**src/rtl/melody_pkg.sv**
```systemverilog
// melody_pkg: shared FSM encoding, song-table entry layout and the
// pitch-to-key decode used by the melody sequencer and its song ROM.
package melody_pkg;

   // Sequencer states
   typedef enum logic [2:0] {
      S_IDLE = 3'd0,
      S_LOAD = 3'd1,
      S_NOTE = 3'd2,
      S_GAP  = 3'd3,
      S_DONE = 3'd4
   } state_e;

   // Song-table entry layout: {pitch[6:3], beats[2:0]}
   localparam int PITCH_W   = 4;
   localparam int BEATS_W   = 3;
   localparam int ENTRY_W   = PITCH_W + BEATS_W;
   localparam int PITCH_LSB = BEATS_W;
   localparam int BEATS_LSB = 0;
   localparam int KEYS_W    = 8;

   typedef logic [PITCH_W-1:0] pitch_t;
   typedef logic [BEATS_W-1:0] beats_t;
   typedef logic [ENTRY_W-1:0] entry_t;
   // Key vector is indexed the way the tone generator numbers its keys:
   // bit 0 = C1 (leftmost) ... bit 7 = C2.
   typedef logic [0:KEYS_W-1]  keys_t;

   localparam pitch_t PITCH_REST = 4'd0;
   localparam pitch_t PITCH_END  = 4'd15;

   // Pack a pitch and a beat count into one table entry.
   function automatic entry_t make_entry(input pitch_t pitch, input beats_t beats);
      return {pitch, beats};
   endfunction

   // Pitch 1..8 lights exactly one key; rests (0, 9..14) and END give silence.
   function automatic keys_t decode_pitch(input pitch_t pitch);
      keys_t onehot;
      case (pitch)
         4'd1:    onehot = 8'b1000_0000;
         4'd2:    onehot = 8'b0100_0000;
         4'd3:    onehot = 8'b0010_0000;
         4'd4:    onehot = 8'b0001_0000;
         4'd5:    onehot = 8'b0000_1000;
         4'd6:    onehot = 8'b0000_0100;
         4'd7:    onehot = 8'b0000_0010;
         4'd8:    onehot = 8'b0000_0001;
         default: onehot = '0;
      endcase
      return onehot;
   endfunction

endpackage

```
**src/rtl/melody_rom.sv**
```systemverilog
// melody_rom: fixed song table, read combinationally at addr.
// Every index not listed below holds the END marker.
module melody_rom
   import melody_pkg::*;
#(
   parameter int IW = 5
) (
   input  logic [IW-1:0] addr,
   output entry_t        entry
);

   // Song contents: C1 x2, E1 x1, rest x1, C1 x1, END ...
   always_comb begin
      // NOTE: every always_comb output gets a default before any branch so no latch is inferred.
      entry = make_entry(PITCH_END, 3'd0);
      case (addr)
         IW'(0):  entry = make_entry(4'd1, 3'd2);
         IW'(1):  entry = make_entry(4'd3, 3'd1);
         IW'(2):  entry = make_entry(PITCH_REST, 3'd1);
         IW'(3):  entry = make_entry(4'd1, 3'd1);
         default: ;
      endcase
   end

endmodule

```
**src/rtl/melody_seq.sv**
```systemverilog
// melody_seq: autoplay melody sequencer feeding the square-wave tone
// generator's one-hot key vector. Steps through melody_rom, holds each note
// for beats x BEAT_DIV cycles, then inserts GAP_CYC silent cycles.
// Optional build macro MELODY_TEMPO_EN adds a tempo[1:0] input that shortens
// the beat to BEAT_DIV >> tempo (BEAT_DIV must then be >= 16).
module melody_seq
   import melody_pkg::*;
#(
   parameter int BEAT_DIV = 1000,   // clk cycles per beat, >= 2
   parameter int GAP_CYC  = 50,     // silent cycles between notes, >= 1
   parameter int SONG_LEN = 32      // song-table depth
) (
   input  logic                        clk,
   input  logic                        reset,     // asynchronous, active low
   input  logic                        start,
   input  logic                        stop,
   input  logic                        loop_en,
`ifdef MELODY_TEMPO_EN
   input  logic [1:0]                  tempo,
`endif
   output logic [0:7]                  keys_out,
   output logic                        playing,
   output logic [$clog2(SONG_LEN)-1:0] note_idx,
   output logic                        done
);

   localparam int IW = $clog2(SONG_LEN);
   localparam int PW = $clog2(BEAT_DIV);
   // +1 keeps the gap counter at least one bit wide when GAP_CYC = 1.
   localparam int GW = $clog2(GAP_CYC + 1);

   localparam logic [IW-1:0] IDX_LAST = IW'(SONG_LEN - 1);
   localparam logic [GW-1:0] GAP_MAX  = GW'(GAP_CYC - 1);

   state_e          state_q, state_d;
   logic [IW-1:0]   idx_q, idx_d;
   logic [PW-1:0]   presc_q, presc_d;
   beats_t          beat_q, beat_d;
   logic [GW-1:0]   gap_q, gap_d;
   keys_t           keys_q, keys_d;
`ifdef MELODY_TEMPO_EN
   logic [1:0]      tempo_q, tempo_d;
`endif

   entry_t          entry;
   pitch_t          rom_pitch;
   beats_t          rom_beats;
   logic [PW-1:0]   beat_max;
   logic            is_end;
   logic            beat_wrap;
   logic            beat_last;
   logic            gap_last;
   logic            idx_last;
   logic            idx_zero;

   melody_rom #(.IW(IW)) u_rom (
      .addr  (idx_q),
      .entry (entry)
   );

   assign rom_pitch = entry[PITCH_LSB +: PITCH_W];
   assign rom_beats = entry[BEATS_LSB +: BEATS_W];
   assign is_end    = (rom_pitch == PITCH_END);

   // Last prescaler count of one beat; with tempo the beat is BEAT_DIV >> tempo.
`ifdef MELODY_TEMPO_EN
   assign beat_max  = PW'((BEAT_DIV >> tempo_q) - 1);
`else
   assign beat_max  = PW'(BEAT_DIV - 1);
`endif

   assign beat_wrap = (presc_q == beat_max);
   assign beat_last = (beat_q == 3'd1);
   assign gap_last  = (gap_q == GAP_MAX);
   assign idx_last  = (idx_q == IDX_LAST);
   assign idx_zero  = (idx_q == '0);

   // State register
   always_ff @(posedge clk or negedge reset) begin
      if (!reset) begin
         // NOTE: sequential state uses <= so every flop samples pre-edge values.
         state_q <= S_IDLE;
      end else begin
         state_q <= state_d;
      end
   end

   // Next-state logic; stop overrides everything, including a simultaneous start.
   always_comb begin
      state_d = state_q;
      if (stop) begin
         state_d = S_IDLE;
      end else begin
         case (state_q)
            S_IDLE: begin
               if (start) state_d = S_LOAD;
            end
            S_LOAD: begin
               if (is_end) begin
                  // END at index 0 means an empty song: never loop on it.
                  state_d = (loop_en && !idx_zero) ? S_LOAD : S_DONE;
               end else begin
                  state_d = S_NOTE;
               end
            end
            S_NOTE: begin
               if (beat_wrap && beat_last) state_d = S_GAP;
            end
            S_GAP: begin
               if (gap_last) state_d = (idx_last && !loop_en) ? S_DONE : S_LOAD;
            end
            S_DONE: begin
               state_d = S_IDLE;
            end
            default: state_d = S_IDLE;
         endcase
      end
   end

   // Datapath next values: note index, beat timing, gap timing and registered keys.
   always_comb begin
      idx_d   = idx_q;
      presc_d = presc_q;
      beat_d  = beat_q;
      gap_d   = gap_q;
      keys_d  = '0;
`ifdef MELODY_TEMPO_EN
      tempo_d = tempo_q;
`endif
      if (!stop) begin
         case (state_q)
            S_IDLE: begin
               if (start) idx_d = '0;
            end
            S_LOAD: begin
               if (is_end) begin
                  if (loop_en && !idx_zero) idx_d = '0;
               end else begin
                  beat_d  = (rom_beats == 3'd0) ? 3'd1 : rom_beats;
                  presc_d = '0;
                  // Registered here so the key is valid on the very first NOTE cycle.
                  keys_d  = decode_pitch(rom_pitch);
`ifdef MELODY_TEMPO_EN
                  tempo_d = tempo;
`endif
               end
            end
            S_NOTE: begin
               keys_d = keys_q;
               if (beat_wrap) begin
                  presc_d = '0;
                  beat_d  = beat_q - 3'd1;
                  if (beat_last) begin
                     keys_d = '0;
                     gap_d  = '0;
                  end
               end else begin
                  presc_d = presc_q + PW'(1);
               end
            end
            S_GAP: begin
               if (gap_last) begin
                  gap_d = '0;
                  if (idx_last) begin
                     if (loop_en) idx_d = '0;
                  end else begin
                     idx_d = idx_q + IW'(1);
                  end
               end else begin
                  gap_d = gap_q + GW'(1);
               end
            end
            default: ;
         endcase
      end
   end

   // Datapath registers
   always_ff @(posedge clk or negedge reset) begin
      if (!reset) begin
         idx_q   <= '0;
         presc_q <= '0;
         beat_q  <= '0;
         gap_q   <= '0;
         keys_q  <= '0;
`ifdef MELODY_TEMPO_EN
         tempo_q <= '0;
`endif
      end else begin
         idx_q   <= idx_d;
         presc_q <= presc_d;
         beat_q  <= beat_d;
         gap_q   <= gap_d;
         keys_q  <= keys_d;
`ifdef MELODY_TEMPO_EN
         tempo_q <= tempo_d;
`endif
      end
   end

   // Status outputs decoded from the current state
   always_comb begin
      playing = 1'b0;
      done    = 1'b0;
      case (state_q)
         S_LOAD, S_NOTE, S_GAP: playing = 1'b1;
         S_DONE:                done    = 1'b1;
         default: ;
      endcase
   end

   assign keys_out = keys_q;
   assign note_idx = idx_q;

endmodule

```
**config.mk**
```make
export PLATFORM = asap7
export DESIGN_NAME = melody_seq
export DESIGN_NICKNAME = d
export VERILOG_FILES = /design/src/rtl/melody_pkg.sv /design/src/rtl/melody_rom.sv /design/src/rtl/melody_seq.sv
export SDC_FILE = /design/constraint.sdc
export NUM_CORES = 1
export LEC_CHECK = 0
export BUFFER_PORTS_ARGS = -buffer_cell BUFx2_ASAP7_75t_R
export CORE_UTILIZATION = 40
export CORNER = BC
export CTS_BUF_LIST = BUFx16f_ASAP7_75t_R
export DETAILED_ROUTE_END_ITERATION = 6
export GPL_TIMING_DRIVEN = 1
export HOLD_SLACK_MARGIN = 15.0
export PLACE_DENSITY = 0.66
export SETUP_SLACK_MARGIN = 2.0
export SYNTH_ARGS = -nofsm -noshare
export SYNTH_HDL_FRONTEND = slang
export SYNTH_SLANG_ARGS = --single-unit
```
**constraint.sdc**
```tcl
# times in ps, capacitances in fF
create_clock -name clk -period 185 [get_ports clk]
set_clock_uncertainty 5 [all_clocks]
set_input_delay 37 -clock clk [delete_from_list [all_inputs] [get_ports clk]]
set_output_delay 37 -clock clk [all_outputs]
set_load 5 [all_outputs]
```
**asap7_excerpts/config.mk**
```make
# Excerpt of asap7/config.mk
# A value set with ?= is a default, which the design's own settings replace.
export DONT_USE_CELLS          = *x1p*_ASAP7* *xp*_ASAP7*
export DONT_USE_CELLS          += SDF* ICG*
export PLACE_DENSITY ?= 0.60
export MIN_ROUTING_LAYER       ?= M2
export MIN_CLK_ROUTING_LAYER   ?= M4
export MAX_ROUTING_LAYER       ?= M7
```
**asap7_excerpts/tech.lef**
```lef
# Excerpt of asap7/lef/asap7_tech_1x_201209.lef
LAYER M1
  TYPE ROUTING ;
  DIRECTION VERTICAL ;
  PITCH 0.036 ;
  WIDTH 0.018 ;
END M1
LAYER M2
  TYPE ROUTING ;
  DIRECTION HORIZONTAL ;
  WIDTH 0.018 ;
  PITCH 0.045 0.036 ;
END M2
LAYER M3
  TYPE ROUTING ;
  DIRECTION VERTICAL ;
  PITCH 0.036 ;
  WIDTH 0.018 ;
END M3
LAYER M4
  TYPE ROUTING ;
  DIRECTION HORIZONTAL ;
  PITCH 0.048 ;
  WIDTH 0.024 ;
END M4
LAYER M5
  TYPE ROUTING ;
  DIRECTION VERTICAL ;
  PITCH 0.048 ;
  WIDTH 0.024 ;
END M5
LAYER M6
  TYPE ROUTING ;
  DIRECTION HORIZONTAL ;
  PITCH 0.064 ;
  WIDTH 0.032 ;
END M6
LAYER M7
  TYPE ROUTING ;
  DIRECTION VERTICAL ;
  PITCH 0.064 ;
  WIDTH 0.032 ;
  TYPE ROUTING ;
  DIRECTION VERTICAL ;
END M7
# Excerpt of asap7/lef/asap7sc7p5t_28_R_1x_220121a.lef
SITE asap7sc7p5t
  CLASS CORE ;
  SIZE 0.054 BY 0.270 ;
END asap7sc7p5t
```
**asap7_excerpts/setRC.tcl**
```tcl
# Excerpt of asap7/setRC.tcl
# kohm/um and fF/um, for estimates until the routed wires are extracted.
set_layer_rc -layer M2 -resistance 4.62311E-02 -capacitance 1.84542E-01
set_layer_rc -layer M3 -resistance 3.63251E-02 -capacitance 1.53955E-01
set_layer_rc -layer M4 -resistance 2.03083E-02 -capacitance 1.89434E-01
set_layer_rc -layer M5 -resistance 1.93005E-02 -capacitance 1.71593E-01
set_layer_rc -layer M6 -resistance 1.18619E-02 -capacitance 1.76146E-01
set_layer_rc -layer M7 -resistance 1.25311E-02 -capacitance 1.47030E-01
set_wire_rc -signal -resistance 3.23151E-02 -capacitance 1.73323E-01
set_wire_rc -clock -resistance 5.13971E-02 -capacitance 1.44549E-01
```
**asap7_excerpts/cells.lib**
```liberty
/* Parts of the Liberty data used for synthesis and timing (excerpt, values as in the source).
   Cells: for some kinds of gate, the type with the most total area after synthesis (run 1). It also
   covers part of the worst setup path after synthesis (run 1). Delay tables are given for some arcs
   of that path. The other tables are samples, cut to their first index points. All files have the
   units and conditions of the first. Other cells, attributes and tables are omitted. */
/* asap7/lib/NLDM/asap7sc7p5t_OA_RVT_FF_nldm_211120.lib.gz */
library (asap7sc7p5t_OA_RVT_FF_nldm_211120) {
  delay_model : table_lookup;
  capacitive_load_unit (1,ff);
  leakage_power_unit : "1pW";
  time_unit : "1ps";
  voltage_unit : "1V";
  nom_temperature : 0;
  nom_voltage : 0.77;
  operating_conditions (PVT_0P77V_0C) {
    process : 1;
    temperature : 0;
    voltage : 0.77;
  }
  lu_table_template (delay_template_7x7_x1) {
    variable_1 : input_net_transition;
    variable_2 : total_output_net_capacitance;
  }
  cell (OAI21x1_ASAP7_75t_R) {
    area : 0.11664;
    pin (Y) {
      direction : output;
      function : "(!A1 * !A2) + (!B)";
      timing () {
        related_pin : "A1";
        timing_sense : negative_unate;
        timing_type : combinational;
        cell_rise (delay_template_7x7_x1) {
          index_1 ("5, 10, 20, 40, 80, 160, 320");
          index_2 ("0.72, 1.44, 2.88, 5.76, 11.52, 23.04, 46.08");
          values ( \
            "7.6241, 9.54004, 13.247, 20.5936, 35.1885, 64.3767, 122.719", \
            "9.12952, 11.0154, 14.7337, 22.0504, 36.7651, 65.9289, 124.215", \
            "11.6419, 13.9745, 17.9575, 25.3339, 39.8842, 68.9281, 127.262", \
            "15.0582, 18.0923, 23.2044, 31.831, 46.4458, 75.3441, 133.735", \
            "19.9028, 23.8258, 30.5066, 41.588, 58.9753, 88.3953, 146.111", \
            "27.3357, 32.2726, 40.6349, 55.1452, 78.124, 113.971, 172.629", \
            "39.0794, 45.3435, 56.0742, 74.0835, 104.022, 150.002, 223.298" \
          );
        }
      }
    }
    pin (A1) {
      direction : input;
      capacitance : 1.23921;
      rise_capacitance : 1.23921;
      fall_capacitance : 1.22492;
    }
    pin (A2) {
      direction : input;
      capacitance : 1.07892;
      rise_capacitance : 1.07761;
      fall_capacitance : 1.07892;
    }
    pin (B) {
      direction : input;
      capacitance : 1.37889;
      rise_capacitance : 1.37827;
      fall_capacitance : 1.37889;
    }
  }
}
/* asap7/lib/NLDM/asap7sc7p5t_SIMPLE_RVT_FF_nldm_211120.lib.gz */
library (asap7sc7p5t_SIMPLE_RVT_FF_nldm_250407) {
  lu_table_template (delay_template_7x7) {
    variable_1 : input_net_transition;
    variable_2 : total_output_net_capacitance;
  }
  cell (AND3x1_ASAP7_75t_R) {
    area : 0.08748;
    cell_leakage_power : 64.4823;
    leakage_power () {
      value : 64.4823;
    }
    pin (Y) {
      direction : output;
      function : "(A * B * C)";
    }
    pin (A) {
      direction : input;
      capacitance : 0.653322;
      rise_capacitance : 0.652422;
      fall_capacitance : 0.653322;
    }
    pin (B) {
      direction : input;
      capacitance : 0.612447;
      rise_capacitance : 0.612447;
      fall_capacitance : 0.601276;
    }
    pin (C) {
      direction : input;
      capacitance : 0.645417;
      rise_capacitance : 0.645417;
      fall_capacitance : 0.633478;
    }
  }
  cell (AND3x2_ASAP7_75t_R) {
    area : 0.10206;
    pin (Y) {
      direction : output;
      function : "(A * B * C)";
      timing () {
        related_pin : "C";
        timing_sense : positive_unate;
        timing_type : combinational;
        cell_rise (delay_template_7x7) {
          index_1 ("5, 10, 20, 40, 80, 160, 320");
          index_2 ("1.44, 2.88, 5.76, 11.52, 23.04, 46.08, 92.16");
          values ( \
            "20.8595, 23.7911, 28.6501, 37.0738, 52.7043, 83.2407, 144.086", \
            "21.5565, 24.4839, 29.3456, 37.7633, 53.3973, 83.9436, 144.774", \
            "22.8341, 25.763, 30.6164, 39.0352, 54.6688, 85.2211, 146.055", \
            "24.8464, 27.8319, 32.7705, 41.267, 56.9442, 87.4818, 148.321", \
            "27.9655, 31.0326, 36.036, 44.6269, 60.4475, 91.0697, 151.908", \
            "32.5601, 35.8158, 40.9738, 49.7267, 65.5362, 96.2103, 157.218", \
            "38.5549, 42.1204, 47.6565, 56.7682, 72.9357, 103.655, 164.643" \
          );
        }
      }
    }
    pin (A) {
      direction : input;
      capacitance : 0.654126;
      rise_capacitance : 0.653265;
      fall_capacitance : 0.654126;
    }
    pin (B) {
      direction : input;
      capacitance : 0.612335;
      rise_capacitance : 0.612335;
      fall_capacitance : 0.60135;
    }
    pin (C) {
      direction : input;
      capacitance : 0.645518;
      rise_capacitance : 0.645518;
      fall_capacitance : 0.633676;
    }
  }
  cell (OR3x1_ASAP7_75t_R) {
    area : 0.08748;
    cell_leakage_power : 72.8067;
    leakage_power () {
      value : 72.8067;
    }
    pin (Y) {
      direction : output;
      function : "(A) + (B) + (C)";
    }
    pin (A) {
      direction : input;
      capacitance : 0.653695;
      rise_capacitance : 0.653695;
      fall_capacitance : 0.652467;
    }
    pin (B) {
      direction : input;
      capacitance : 0.613187;
      rise_capacitance : 0.60146;
      fall_capacitance : 0.613187;
    }
    pin (C) {
      direction : input;
      capacitance : 0.646268;
      rise_capacitance : 0.633163;
      fall_capacitance : 0.646268;
    }
  }
}
/* asap7/lib/NLDM/asap7sc7p5t_SEQ_RVT_FF_nldm_220123.lib */
library (asap7sc7p5t_SEQ_RVT_FF_nldm_220123) {
  power_lut_template (passive_power_template_7x1) {
    variable_1 : input_transition_time;
  }
  cell (DFFASRHQNx1_ASAP7_75t_R) {
    area : 0.37908;
    leakage_power () {
      value : 190.671;
    }
    pin (QN) {
      direction : output;
      function : "IQN";
    }
    pin (CLK) {
      direction : input;
      capacitance : 0.503152;
      rise_capacitance : 0.503152;
      fall_capacitance : 0.502958;
      internal_power () {
        when : "(!D * !RESETN * !SETN * !QN)";
        rise_power (passive_power_template_7x1) {
          index_1 ("5, 10");
          values ( \
            "0.3345, 0.32966" \
          );
        }
      }
    }
    pin (D) {
      direction : input;
      capacitance : 0.623429;
      rise_capacitance : 0.623429;
      fall_capacitance : 0.620511;
    }
    pin (RESETN) {
      direction : input;
      capacitance : 0.802909;
      rise_capacitance : 0.802909;
      fall_capacitance : 0.800303;
    }
    pin (SETN) {
      direction : input;
      capacitance : 1.16446;
      rise_capacitance : 1.16211;
      fall_capacitance : 1.16446;
    }
    ff (IQN,IQNN) {
      clear : "!SETN";
      clocked_on : "CLK";
      next_state : "!D";
      preset : "!RESETN";
    }
  }
}
```
* Cells and area after synthesis (run 1), for the excerpt's cell types
** Instances and area
- DFFASRHQNx1 :: count 29, area of all instances 10.993 um^2
- OR3x1 :: count 17, area of all instances 1.487 um^2
- AND3x1 :: count 15, area of all instances 1.312 um^2
- OAI21x1 :: count 9, area of all instances 1.050 um^2
- AND3x2 :: count 1, area of all instances 0.102 um^2
- other types (32) :: count 133, area of all instances 12.612 um^2
- all cells :: count 204, area of all instances 27.556 um^2

* Worst setup path after synthesis (run 1), arc by arc
OpenSTA, ideal clock, no wires.
** Start of the path
- Path type :: reg-to-reg
- Launch clock arrival :: 0.0 ps
** Arc by arc
- DFFASRHQNx1 :: arc CLK -> QN, transitions rise -> fall, input slew 0.0 ps, load capacitance 4.89 fF, arc delay 51.9 ps, arrival at the output 51.9 ps
- OR3x2 :: arc A -> Y, transitions fall -> fall, input slew 36.3 ps, load capacitance 4.08 fF, arc delay 36.2 ps, arrival at the output 88.1 ps
- OR4x1 :: arc A -> Y, transitions fall -> fall, input slew 17.3 ps, load capacitance 3.06 fF, arc delay 32.8 ps, arrival at the output 120.9 ps
- OA21x2 :: arc A1 -> Y, transitions fall -> fall, input slew 21.6 ps, load capacitance 1.33 fF, arc delay 20.3 ps, arrival at the output 141.3 ps
- BUFx6f :: arc A -> Y, transitions fall -> fall, input slew 8.0 ps, load capacitance 7.84 fF, arc delay 15.3 ps, arrival at the output 156.6 ps
- OAI21x1 :: arc A1 -> Y, transitions fall -> rise, input slew 10.1 ps, load capacitance 0.65 fF, arc delay 9.0 ps, arrival at the output 165.5 ps
- AND3x2 :: arc C -> Y, transitions rise -> rise, input slew 11.2 ps, load capacitance 0.62 fF, arc delay 20.0 ps, arrival at the output 185.6 ps
** At the end point
- Arrival :: 185.6 ps
- Required time :: 165.2 ps
- Slack :: -20.4 ps

==> impl_metrics.json, run 1 <==
{
  "vias": 2162,
  "layout-drive-gt1-share_pct": 39.86,
  "grtUsageTotal_pct": 6.426,
  "p_int_w": 0.0007760,
  "seqPwrFrac_pct": 24.2,
  "ant_nets": 0,
  "detail_route.drc_violations": 0,
  "period_needed_ps": 194.6,
  "switchingPower_w": 0.0004127,
  "drt_iter0_drc": 57,
  "hold_violations": 0,
  "final.setup.worst_slack_ps": -9.570,
  "fin_nets": 301,
  "htreeDepth": 2,
  "async_flop_share_pct": 100.0,
  "top_usage_layer": "M2",
  "start_util_pct": 41.18,
  "clock-root-buffer": "BUFx16f",
  "arrival_ps": 153,
  "clk_pin_slew_ps": 7,
  "routed_wirelength_um": 534,
  "cts_tree": "built",
  "rsz0062_at_grt": "true",
  "die_w_um": 10.30,
  "worst-r2r-setup-slack_ps": -8,
  "clk_latency_ps": 31,
  "place_ws_ps": -10.77,
  "p_sw_share_pct": 34.72,
  "finalSetupViolCount": 16,
  "crit_fanout": 5,
  "synth_common_cells": "29 x DFFASRHQNx1, 21 x INVx1, 17 x OR3x1",
  "status": "complete, but fails checks",
  "die_h_um": 10.30,
  "syn_inst": 204,
  "drv_cap": 0,
  "synth_area_sq_um": 27.56,
  "core-area_sq_um": 66.92,
  "cp-start-kind": "flip-flop",
  "m2_usage_pct": 14.40,
  "slew_headroom_pct": 69.87,
  "cts_made_buffers": 5,
  "die_area_sq_um": 106.1,
  "drt_pre_antenna_iters": 3,
  "yosysTopAreaCell": "DFFASRHQNx1",
  "seq_area_frac_synth_pct": 39.89,
  "p_leak_nw": 23.26,
  "power_frac_clock_pct": 29.9,
  "violations": "setup timing",
  "place.gp.congestion": 0.5180,
  "vdd_drop_max_mv": 8.812,
  "grt_overflow": 0,
  "synth-warning-count": 1,
  "grt_pass1_vias": 2018,
  "ctsHoldBuffers": 0,
  "path_class": "flip-flop to primary output",
  "ys_seq_elements": 29,
  "yosys-top-cells-area": "DFFASRHQNx1 40%, OR3x1 5.4%, AND3x1 4.8%, OAI21x1 3.8%, INVx1 3.3%",
  "routed_via_density": 6.073,
  "antennaDiodeCount": 0,
  "yosysTopAreaCellShare_pct": 39.89,
  "grt_start_max_net_pins": 30,
  "area_growth_pct": 36.24,
  "post-synth-top-count-cell": "DFFASRHQNx1",
  "grtUsagem4_pct": 2.320,
  "synth_flop_cell": "DFFASRHQNx1",
  "cts.sink_count": 29,
  "powerDensity_nw_per_um2": 31660,
  "hp-class": "input pin to flip-flop",
  "max-clock-path-buffers": 2,
  "total_power_w": 0.001189,
  "fmax_mhz": 5140,
  "io_pins": 20,
  "rows": 30,
  "grt_pass1_wl_um": 897,
  "worstPathRequired_ps": 143,
  "io_buffers": 13,
  "hpwl_um": 397.2,
  "netlist-cell-type-count": 37,
  "period_share_pct": 105.2,
  "worst_pin_slew_ps": 96.42,
  "wl_per_cell_um": 1.500,
  "syn_avg_cell_area_sq_um": 0.1351,
  "power_frac_comb_pct": 45.9,
  "grtUsagem3_pct": 12.45,
  "cp-end-kind": "primary output",
  "drv_slew": 0
}
==> cells in the final DEF, fill, tap and decap left out, types with 7 or more instances in the layout <==
cell	count
DFFASRHQNx1	29
NAND2x1	9
OAI21x1	9
AND3x1	14
OR3x1	17
AND2x2	7
BUFx2	11
AO21x1	8
BUFx3	49
TIEHIx1	29
NOR2x1	8
INVx1	20
==> cell families (layout without fill, tap and decap cells) <==
kind of cell / after synthesis / count (layout) / share of synthesized area, %
XOR/XNOR: 1 / 1 / 0.5820
flip-flops: 29 / 29 / 39.89
AO/OA/AOI/OAI: 50 / 50 / 22.17
AND/OR/NAND/NOR: 85 / 85 / 28.84
other: 2 / 35 / 0.3175
buffers and inverters: 37 / 96 / 8.201
==> metal layers <==
| metal | routed length, um | part of all wire, % |
|---|---|---|
| M7 | 0 | 0 |
| M6 | 0 | 0 |
| M5 | 15 | 2.8 |
| M4 | 32 | 6.0 |
| M3 | 264 | 49 |
| M2 | 222 | 42 |
==> metrics by stage <==
| stage | hold slack, ps | util, % | instances | TNS (ps) | cell area [sq um] |
|---|---|---|---|---|---|
| floorplan | 15.10 | - | 237 | -122.4 | 29.19 |
| global placement | 43.51 | 51.70 | 340 | -43.50 | 34.60 |
| detailed placement | 42.92 | 51.70 | 340 | -59.83 | 34.60 |
| CTS | 15.47 | 55.19 | 350 | -70.21 | 36.93 |
| global route | 16.20 | 56.10 | 356 | -164.2 | 37.54 |
| finish | 16.73 | 56.10 | 356 | -76.48 | 37.54 |
==> repair_timing <==
action / in CTS / in global routing
setup endpoints to repair: 25 / 27
setup buffers: 3 / 6
pin swaps: 9 / 11
gates resized for setup: 9 / 4
==> registers in the layout (all words and copies together), names as in the netlist <==
register,cells
state_q,3
gap_q,6
presc_q,10
note_idx,5
keys_out,2
beat_q,3
==> layout make-up <==
type / instances / area [sq um]
fillers: 366 / 29.38
multi-input cells: 136 / 14.52
flip-flops and latches: 29 / 10.99
repair buffers: 66 / 5.963
well taps: 60 / 1.750
clock buffers: 5 / 1.604
tie cells: 35 / 1.531
inverters: 23 / 1.079
clock inverters: 2 / 0.1021
==> power groups by stage <==
stage | clock network (W) | registers (W) | logic [W]
after CTS | 0.000358 | 0.000289 | 0.000533
after global placement | 0 | 0.000290 | 0.000504
after floorplan | 0 | 0.000311 | 0.000340
final | 0.000356 | 0.000288 | 0.000545
after detailed placement | 0 | 0.000291 | 0.000507
after global routing | 0.000366 | 0.000292 | 0.000567
==> worst paths after layout <==
check                       startpoint           to  cells after the start
min in group asynchronous        reset   presc_q[9]                      1
max in group asynchronous        reset  note_idx[2]                      1
hold / removal                    stop   state_q[1]                      2
hold reg to reg            keys_out[2]  keys_out[2]                      2
setup reg to reg            state_q[1]  note_idx[3]                      6
setup / recovery            state_q[1]      playing                      5
==> critical path, cell delays in order, from the launching register on <==
cell and delay (ps):
DFFASRHQNx1 50, BUFx6f 20, NAND2x2 9, BUFx3 15, AND2x4 14, BUFx6f 13
Power figures use the tool's default switching activity.
==> run 2: changes to the inputs <==
--- a/config.mk
+++ b/config.mk
@@ -5,6 +5,7 @@
 export SDC_FILE = /design/constraint.sdc
 export NUM_CORES = 1
 export LEC_CHECK = 0
+export ABC_AREA = 1
 export BUFFER_PORTS_ARGS = -buffer_cell BUFx2_ASAP7_75t_R
 export CORE_UTILIZATION = 40
 export CORNER = BC
@@ -12,7 +13,7 @@
 export DETAILED_ROUTE_END_ITERATION = 6
 export GPL_TIMING_DRIVEN = 1
 export HOLD_SLACK_MARGIN = 15.0
-export PLACE_DENSITY = 0.66
+export PLACE_DENSITY = 0.65
 export SETUP_SLACK_MARGIN = 2.0
 export SYNTH_ARGS = -nofsm -noshare
 export SYNTH_HDL_FRONTEND = slang
==> run 2 against run 1 <==
  * The flow still finishes with violations (setup timing)
  * Total power rose by 46%
  * Cell count rose by 32%
  * Largest cell class unchanged
  * Utilization rose by 1.2 points
  * Critical path depth rose by 5
  * Sequential power rose by 5%
  * Highest routed layer unchanged
==> impl_metrics.json, run 2 <==
{
  "syn_avg_cell_area_sq_um": 0.1285,
  "final.setup.worst_slack_ps": -8.962,
  "p_int_w": 0.0009879,
  "die_w_um": 11.48,
  "netlist-cell-type-count": 30,
  "drt_pre_antenna_iters": 4,
  "grtUsageTotal_pct": 6.680,
  "seqPwrFrac_pct": 17.5,
  "place.gp.congestion": 0.5490,
  "max-clock-path-buffers": 2,
  "drt_iter0_drc": 41,
  "arrival_ps": 206,
  "slowest_delay_ps": 46,
  "start_util_pct": 41.46,
  "drv_slew": 0,
  "finalCoreUtilization_pct": 57.34,
  "synth_area_sq_um": 35.97,
  "async_flop_share_pct": 100.0,
  "cp-end-kind": "flip-flop",
  "cp-start-kind": "flip-flop",
  "total_power_w": 0.001731,
  "mostFrequentLayoutCells": "66 x BUFx3, 31 x NAND2x1, 29 x INVx1, 29 x DFFASRHQNx1, 29 x TIEHIx1",
  "slowest_stage": "DFFASRHQNx1",
  "clk_latency_ps": 31,
  "powerDensity_nw_per_um2": 34800,
  "post-synth-top-count-cell": "NAND2x1",
  "die_area_sq_um": 131.8,
  "nFillCells": 475,
  "layout-drive-gt1-share_pct": 41.44,
  "power_frac_comb_pct": 61.5,
  "slew_headroom_pct": 67.04,
  "vdd_drop_max_mv": 7.565,
  "io_pins": 20,
  "yosys-top-cells-area": "DFFASRHQNx1 31%, OAI21x1 9.1%, NAND2x1 8.5%, NOR2x1 7.3%, NAND3x1 6.2%",
  "io_buffers": 13,
  "final_common_cell": "BUFx3",
  "vias": 2690,
  "place_area_sq_um": 45.46,
  "detail_route.drc_violations": 0,
  "synth_common_cells": "35 x NAND2x1, 30 x NOR2x1, 29 x DFFASRHQNx1, 29 x INVx1, 28 x OAI21x1",
  "status": "complete, but fails checks",
  "clk_pin_slew_ps": 8,
  "grt_pass1_vias": 2592,
  "violations": "setup timing",
  "syn_inst": 280,
  "synth-warning-count": 1,
  "htreeDepth": 2,
  "routed_via_density": 5.711,
  "worst_pin_slew_ps": 105.5,
  "yosysTopAreaCell": "DFFASRHQNx1",
  "routed_wirelength_um": 691,
  "power_frac_clock_pct": 21.0,
  "ys_seq_elements": 29,
  "hp-class": "input pin to asynchronous set/reset pin",
  "cp_top_family": "simple AND/OR/NAND/NOR gates",
  "rows": 34,
  "core-area_sq_um": 86.75,
  "antennaDiodeCount": 0,
  "seq_area_frac_synth_pct": 30.56,
  "area_growth_pct": 38.31,
  "yosysTopAreaCellShare_pct": 30.56,
  "period_needed_ps": 194.0,
  "die_h_um": 11.48,
  "clock-root-buffer": "BUFx16f",
  "worstPathRequired_ps": 197,
  "largest-register": "presc_q",
  "cts_made_buffers": 5,
  "cp_num_buf_inv": 4,
  "grt_overflow": 0,
  "wl_per_cell_um": 1.467,
  "path_class": "flip-flop to flip-flop",
  "switchingPower_w": 0.0007432,
  "design_area_sq_um": 49.75,
  "cts_tree": "built",
  "cts.sink_count": 29,
  "largest_reg_flops": 10,
  "finalSetupViolCount": 26,
  "period_share_pct": 104.8,
  "synth_flop_cell": "DFFASRHQNx1",
  "cp_cell_sequence": "BUFx3 > AND2x4 > NAND2x2 > INVx4 > AND2x4 > BUFx6f > NOR2x2 > BUFx3 > NAND3x1 > NAND2x1",
  "grt_pass1_wl_mm": 1.158,
  "crit_fanout": 5,
  "p_leak_nw": 31.81,
  "fmax_mhz": 5156,
  "rsz0062_at_grt": "true",
  "p_sw_share_pct": 42.93,
  "grt_start_max_net_pins": 30,
  "hold_violations": 0,
  "hpwl_um": 541.1,
  "ctsHoldBuffers": 0,
  "drv_cap": 0,
  "fin_nets": 407,
  "ant_nets": 0
}
==> run 2: path summary, 6_finish.rpt <==
| check | startpoint | endpoint | slack (ps) | cells after the start |
|---|---|---|---|---|
| worst max-delay path | state_q[2] | state_q[0] | -9 | 10 |
| worst min-delay path | reset | gap_q[3] | 15 | 1 |
| worst max register to register | state_q[2] | state_q[0] | -9 | 10 |
| worst min register to register | keys_out[0] | keys_out[0] | 34 | 1 |
| max in group asynchronous | reset | presc_q[7] | 134 | 1 |
| min in group clk | keys_out[0] | keys_out[0] | 34 | 1 |
==> run 2: timing repair <==
item | CTS | global route
setup buffers | 8 | 9
setup endpoints to repair | 25 | 32
pin swaps | 26 | 13
resized for setup | 19 | 8
endpoints found under the hold margin | 0 | 0
==> run 2: cells by family (layout without fill, tap and decap cells) <==
group	count (synthesis)	in the layout	synth area share (%)
buffers and inverters	52	142	9.201
AOI/OAI and AO/OA	70	70	21.52
other	2	35	0.2432
xor gates and xnor gates	3	3	1.338
and+or+nand+nor	124	124	37.13
DFF	29	29	30.56
==> run 2: layout make-up <==
type / instances / area, sq um / share of cell area, %
clock buffers: 5 / 1.604 / 3.224
tie cells: 35 / 1.531 / 3.077
inverters: 40 / 2.114 / 4.250
clock inverters: 3 / 0.1604 / 0.3224
flip-flops and latches: 29 / 10.99 / 22.10
repair buffers: 94 / 9.098 / 18.29
well taps: 68 / 1.983 / 3.986
multi-input cells: 197 / 22.26 / 44.75
==> run 2: per-layer routing <==
layer,GRT usage [%],vias up,share of wire [%],routed length [um]
M4,1.533,16,4.1,28
M6,0,0,0,0
M2,14.80,1509,40,278
M3,14.46,63,54,370
M1,-,1102,-,-
M7,0,-,0,0
M5,1.399,0,2.2,15
==> run 2: through the flow <==
stage	worst slack, ps	hold WS, ps	setup TNS [ps]	std cells
after floorplan	-14.65	15.10	-193.2	313
after global placement	-7.089	33.93	-48.01	447
after detailed placement	-6.577	33.59	-60.74	447
after CTS	-6.179	17.80	-78.17	463
after global routing	-14.98	18.37	-307.6	471
final	-8.962	14.95	-135.3	471
==> run 2: power groups by stage <==
| stage | Combinational (W) | Clock (W) | Sequential (W) |
|---|---|---|---|
| 3_5_place_dp | 0.000953 | 0 | 0.000305 |
| 5_1_grt | 0.00111 | 0.000374 | 0.000307 |
| 6_report | 0.00106 | 0.000363 | 0.000303 |
| 4_1_cts | 0.00102 | 0.000366 | 0.000304 |
| 3_3_place_gp | 0.000948 | 0 | 0.000305 |
| 2_1_floorplan | 0.000642 | 0 | 0.000324 |
==> run 3: changes to the inputs <==
--- a/config.mk
+++ b/config.mk
@@ -7,11 +7,13 @@
 export LEC_CHECK = 0
 export ABC_AREA = 1
 export BUFFER_PORTS_ARGS = -buffer_cell BUFx2_ASAP7_75t_R
+export CAP_MARGIN = 40
+export CORE_ASPECT_RATIO = 0.8
 export CORE_UTILIZATION = 40
 export CORNER = BC
 export CTS_BUF_LIST = BUFx16f_ASAP7_75t_R
 export DETAILED_ROUTE_END_ITERATION = 6
-export GPL_TIMING_DRIVEN = 1
+export GPL_TIMING_DRIVEN = 0
 export HOLD_SLACK_MARGIN = 15.0
 export PLACE_DENSITY = 0.65
 export SETUP_SLACK_MARGIN = 2.0
==> run 3 against run 2 <==
  * The flow still finishes with violations (setup timing)
  * Clock power about the same
  * First-iteration DRC count down 29%
  * Sequential share of layout area up 0.99 points
  * Register-to-register slack about the same
  * Critical endpoint is now gap_q[4]
  * Total power down 3.9%
  * Highest routed layer unchanged
==> impl_metrics.json, run 3 (synthesis results as in run 2) <==
{
  "switchingPower_w": 0.0007313,
  "m4WireLength_um": 58,
  "clk_pin_slew_ps": 8,
  "drt_iter0_drc": 29,
  "grtUsageTotal_pct": 6.646,
  "vias": 2649,
  "period_needed_ps": 193.1,
  "cp-end-kind": "flip-flop",
  "final_common_cell": "BUFx3",
  "worst_pin_slew_ps": 99.31,
  "fmax_mhz": 5180,
  "io_pins": 20,
  "power_frac_clock_pct": 21.7,
  "crit_fanout": 5,
  "design_area_sq_um": 47.62,
  "nFillCells": 471,
  "mostFrequentLayoutCells": "40 x BUFx3, 33 x NAND2x1, 29 x INVx1, 29 x DFFASRHQNx1, 29 x TIEHIx1",
  "p_sw_share_pct": 43.94,
  "die_h_um": 10.48,
  "violations": "setup timing",
  "wl_m2_um": 298,
  "detail_route.drc_violations": 0,
  "cts.sink_count": 29,
  "place.gp.congestion": 0.5333,
  "htreeDepth": 2,
  "die_area_sq_um": 132.1,
  "largest_reg_flops": 10,
  "largest-register": "presc_q",
  "period_share_pct": 104.4,
  "wl_per_cell_um": 1.549,
  "power_frac_comb_pct": 59.4,
  "worstPathRequired_ps": 197,
  "clk_latency_ps": 32,
  "vdd_drop_max_mv": 13.02,
  "cts_tree": "built",
  "cp-start-kind": "flip-flop",
  "start_util_pct": 40.81,
  "hold_violations": 0,
  "drv_cap": 0,
  "hp-class": "input pin to asynchronous set/reset pin",
  "regArea_sq_um": 10.99,
  "layout-drive-gt1-share_pct": 37.24,
  "slew_headroom_pct": 68.97,
  "io_buffers": 12,
  "fin_nets": 389,
  "status": "complete, but fails checks",
  "ant_nets": 0,
  "rsz0062_at_grt": "true",
  "seqPwrFrac_pct": 18.9,
  "routed_wirelength_um": 691,
  "p_leak_nw": 29.17,
  "drt_pre_antenna_iters": 3,
  "multi_input_area_sq_um": 22.02,
  "final.setup.worst_slack_ps": -8.067,
  "max-clock-path-buffers": 2,
  "grt_start_max_net_pins": 30,
  "cts_made_buffers": 5,
  "path_class": "flip-flop to flip-flop",
  "place_area_sq_um": 40.24,
  "routed_via_density": 5.939,
  "finalSetupViolCount": 20,
  "arrival_ps": 205,
  "drv_slew": 0,
  "area_growth_pct": 32.39,
  "rows": 31,
  "grt_pass1_vias": 2470,
  "total_power_w": 0.001664,
  "die_w_um": 12.60,
  "grt_overflow": 0,
  "p_int_w": 0.0009330,
  "grt_pass1_wl_mm": 1.129,
  "antennaDiodeCount": 0,
  "hpwl_um": 494.4,
  "powerDensity_nw_per_um2": 34950,
  "m3_length_um": 318,
  "clock-root-buffer": "BUFx16f",
  "core-area_sq_um": 88.14
}
## run 3: cell count changes in the layout (fill, tap and decap cells not counted), moves of 2 or more
cell,before,now
BUFx3,66,40
BUFx2,10,18
AND3x1,7,10
AND3x4,2,0
NAND2x1,31,33
NAND2x2,13,11
## run 3: what timing repair did
action	CTS	global route
endpoints found under the hold margin	1	0
hold buffers	1	0
setup buffers	41	10
endpoints found under the setup margin	30	26
pin swaps	21	9
resized for setup	11	7
## run 3: final timing paths
path	start	endpoint	slack, ps	cells after the start
min in group clk	stop	state_q[2]	24	3
worst min-delay path	reset	note_idx[2]	14	1
worst max-delay path	state_q[2]	gap_q[4]	-8	10
max in group asynchronous	reset	gap_q[3]	137	1
worst max register to register	state_q[2]	gap_q[4]	-8	10
worst min register to register	keys_out[0]	keys_out[0]	34	1
## run 3: area by class of cell
type,count,share of cell area [%]
buffer,12,2.603
clock buffer,5,3.368
inverter,40,4.470
clock inverter,2,0.2143
multi-input combinational,197,46.23
timing repair buffer,64,13.01
tap,62,3.797
tie,35,3.215
sequential,29,23.09
## run 3: critical path: stages (launching register included)
cell	delay, ps
DFFASRHQNx1	42
BUFx6f	19
AND2x4	17
NAND2x2	13
INVx4	7
AND2x4	16
INVx3	6
AND3x1	19
BUFx6f	15
NAND2x2	8
NAND2x2	7
## run 3: routing by layer
layer | GRT usage [%] | share of wire [%] | vias to the layer above
M7 | 0 | 0 | -
M6 | 0 | 0 | 0
M5 | 2.078 | 2.2 | 0
M4 | 1.630 | 8.4 | 15
M3 | 12.15 | 46 | 119
M2 | 16.65 | 43 | 1451
M1 | - | - | 1064
## run 3: metrics by stage
stage | utilization [%] | TNS (ps) | hold WS [ps] | setup slack (ps) | cells
after floorplan | - | -193.2 | 15.10 | -14.65 | 313
after global placement | 45.66 | -525.4 | 33.94 | -29.66 | 387
after detailed placement | 45.66 | -549.0 | 32.93 | -30.16 | 387
after CTS | 52.72 | -60.23 | 16.62 | -7.246 | 436
after global routing | 54.03 | -205.8 | 16.99 | -12.10 | 446
final | 54.03 | -95.97 | 14.37 | -8.067 | 446
## run 3: power groups by stage
stage | registers [W] | clock network, W | logic [W]
2_1_floorplan | 0.000324 | 0 | 0.000642
3_3_place_gp | 0.000331 | 0 | 0.000713
3_5_place_dp | 0.000332 | 0 | 0.000719
4_1_cts | 0.000314 | 0.000364 | 0.000937
5_1_grt | 0.000319 | 0.000371 | 0.00103
6_report | 0.000314 | 0.000361 | 0.000989
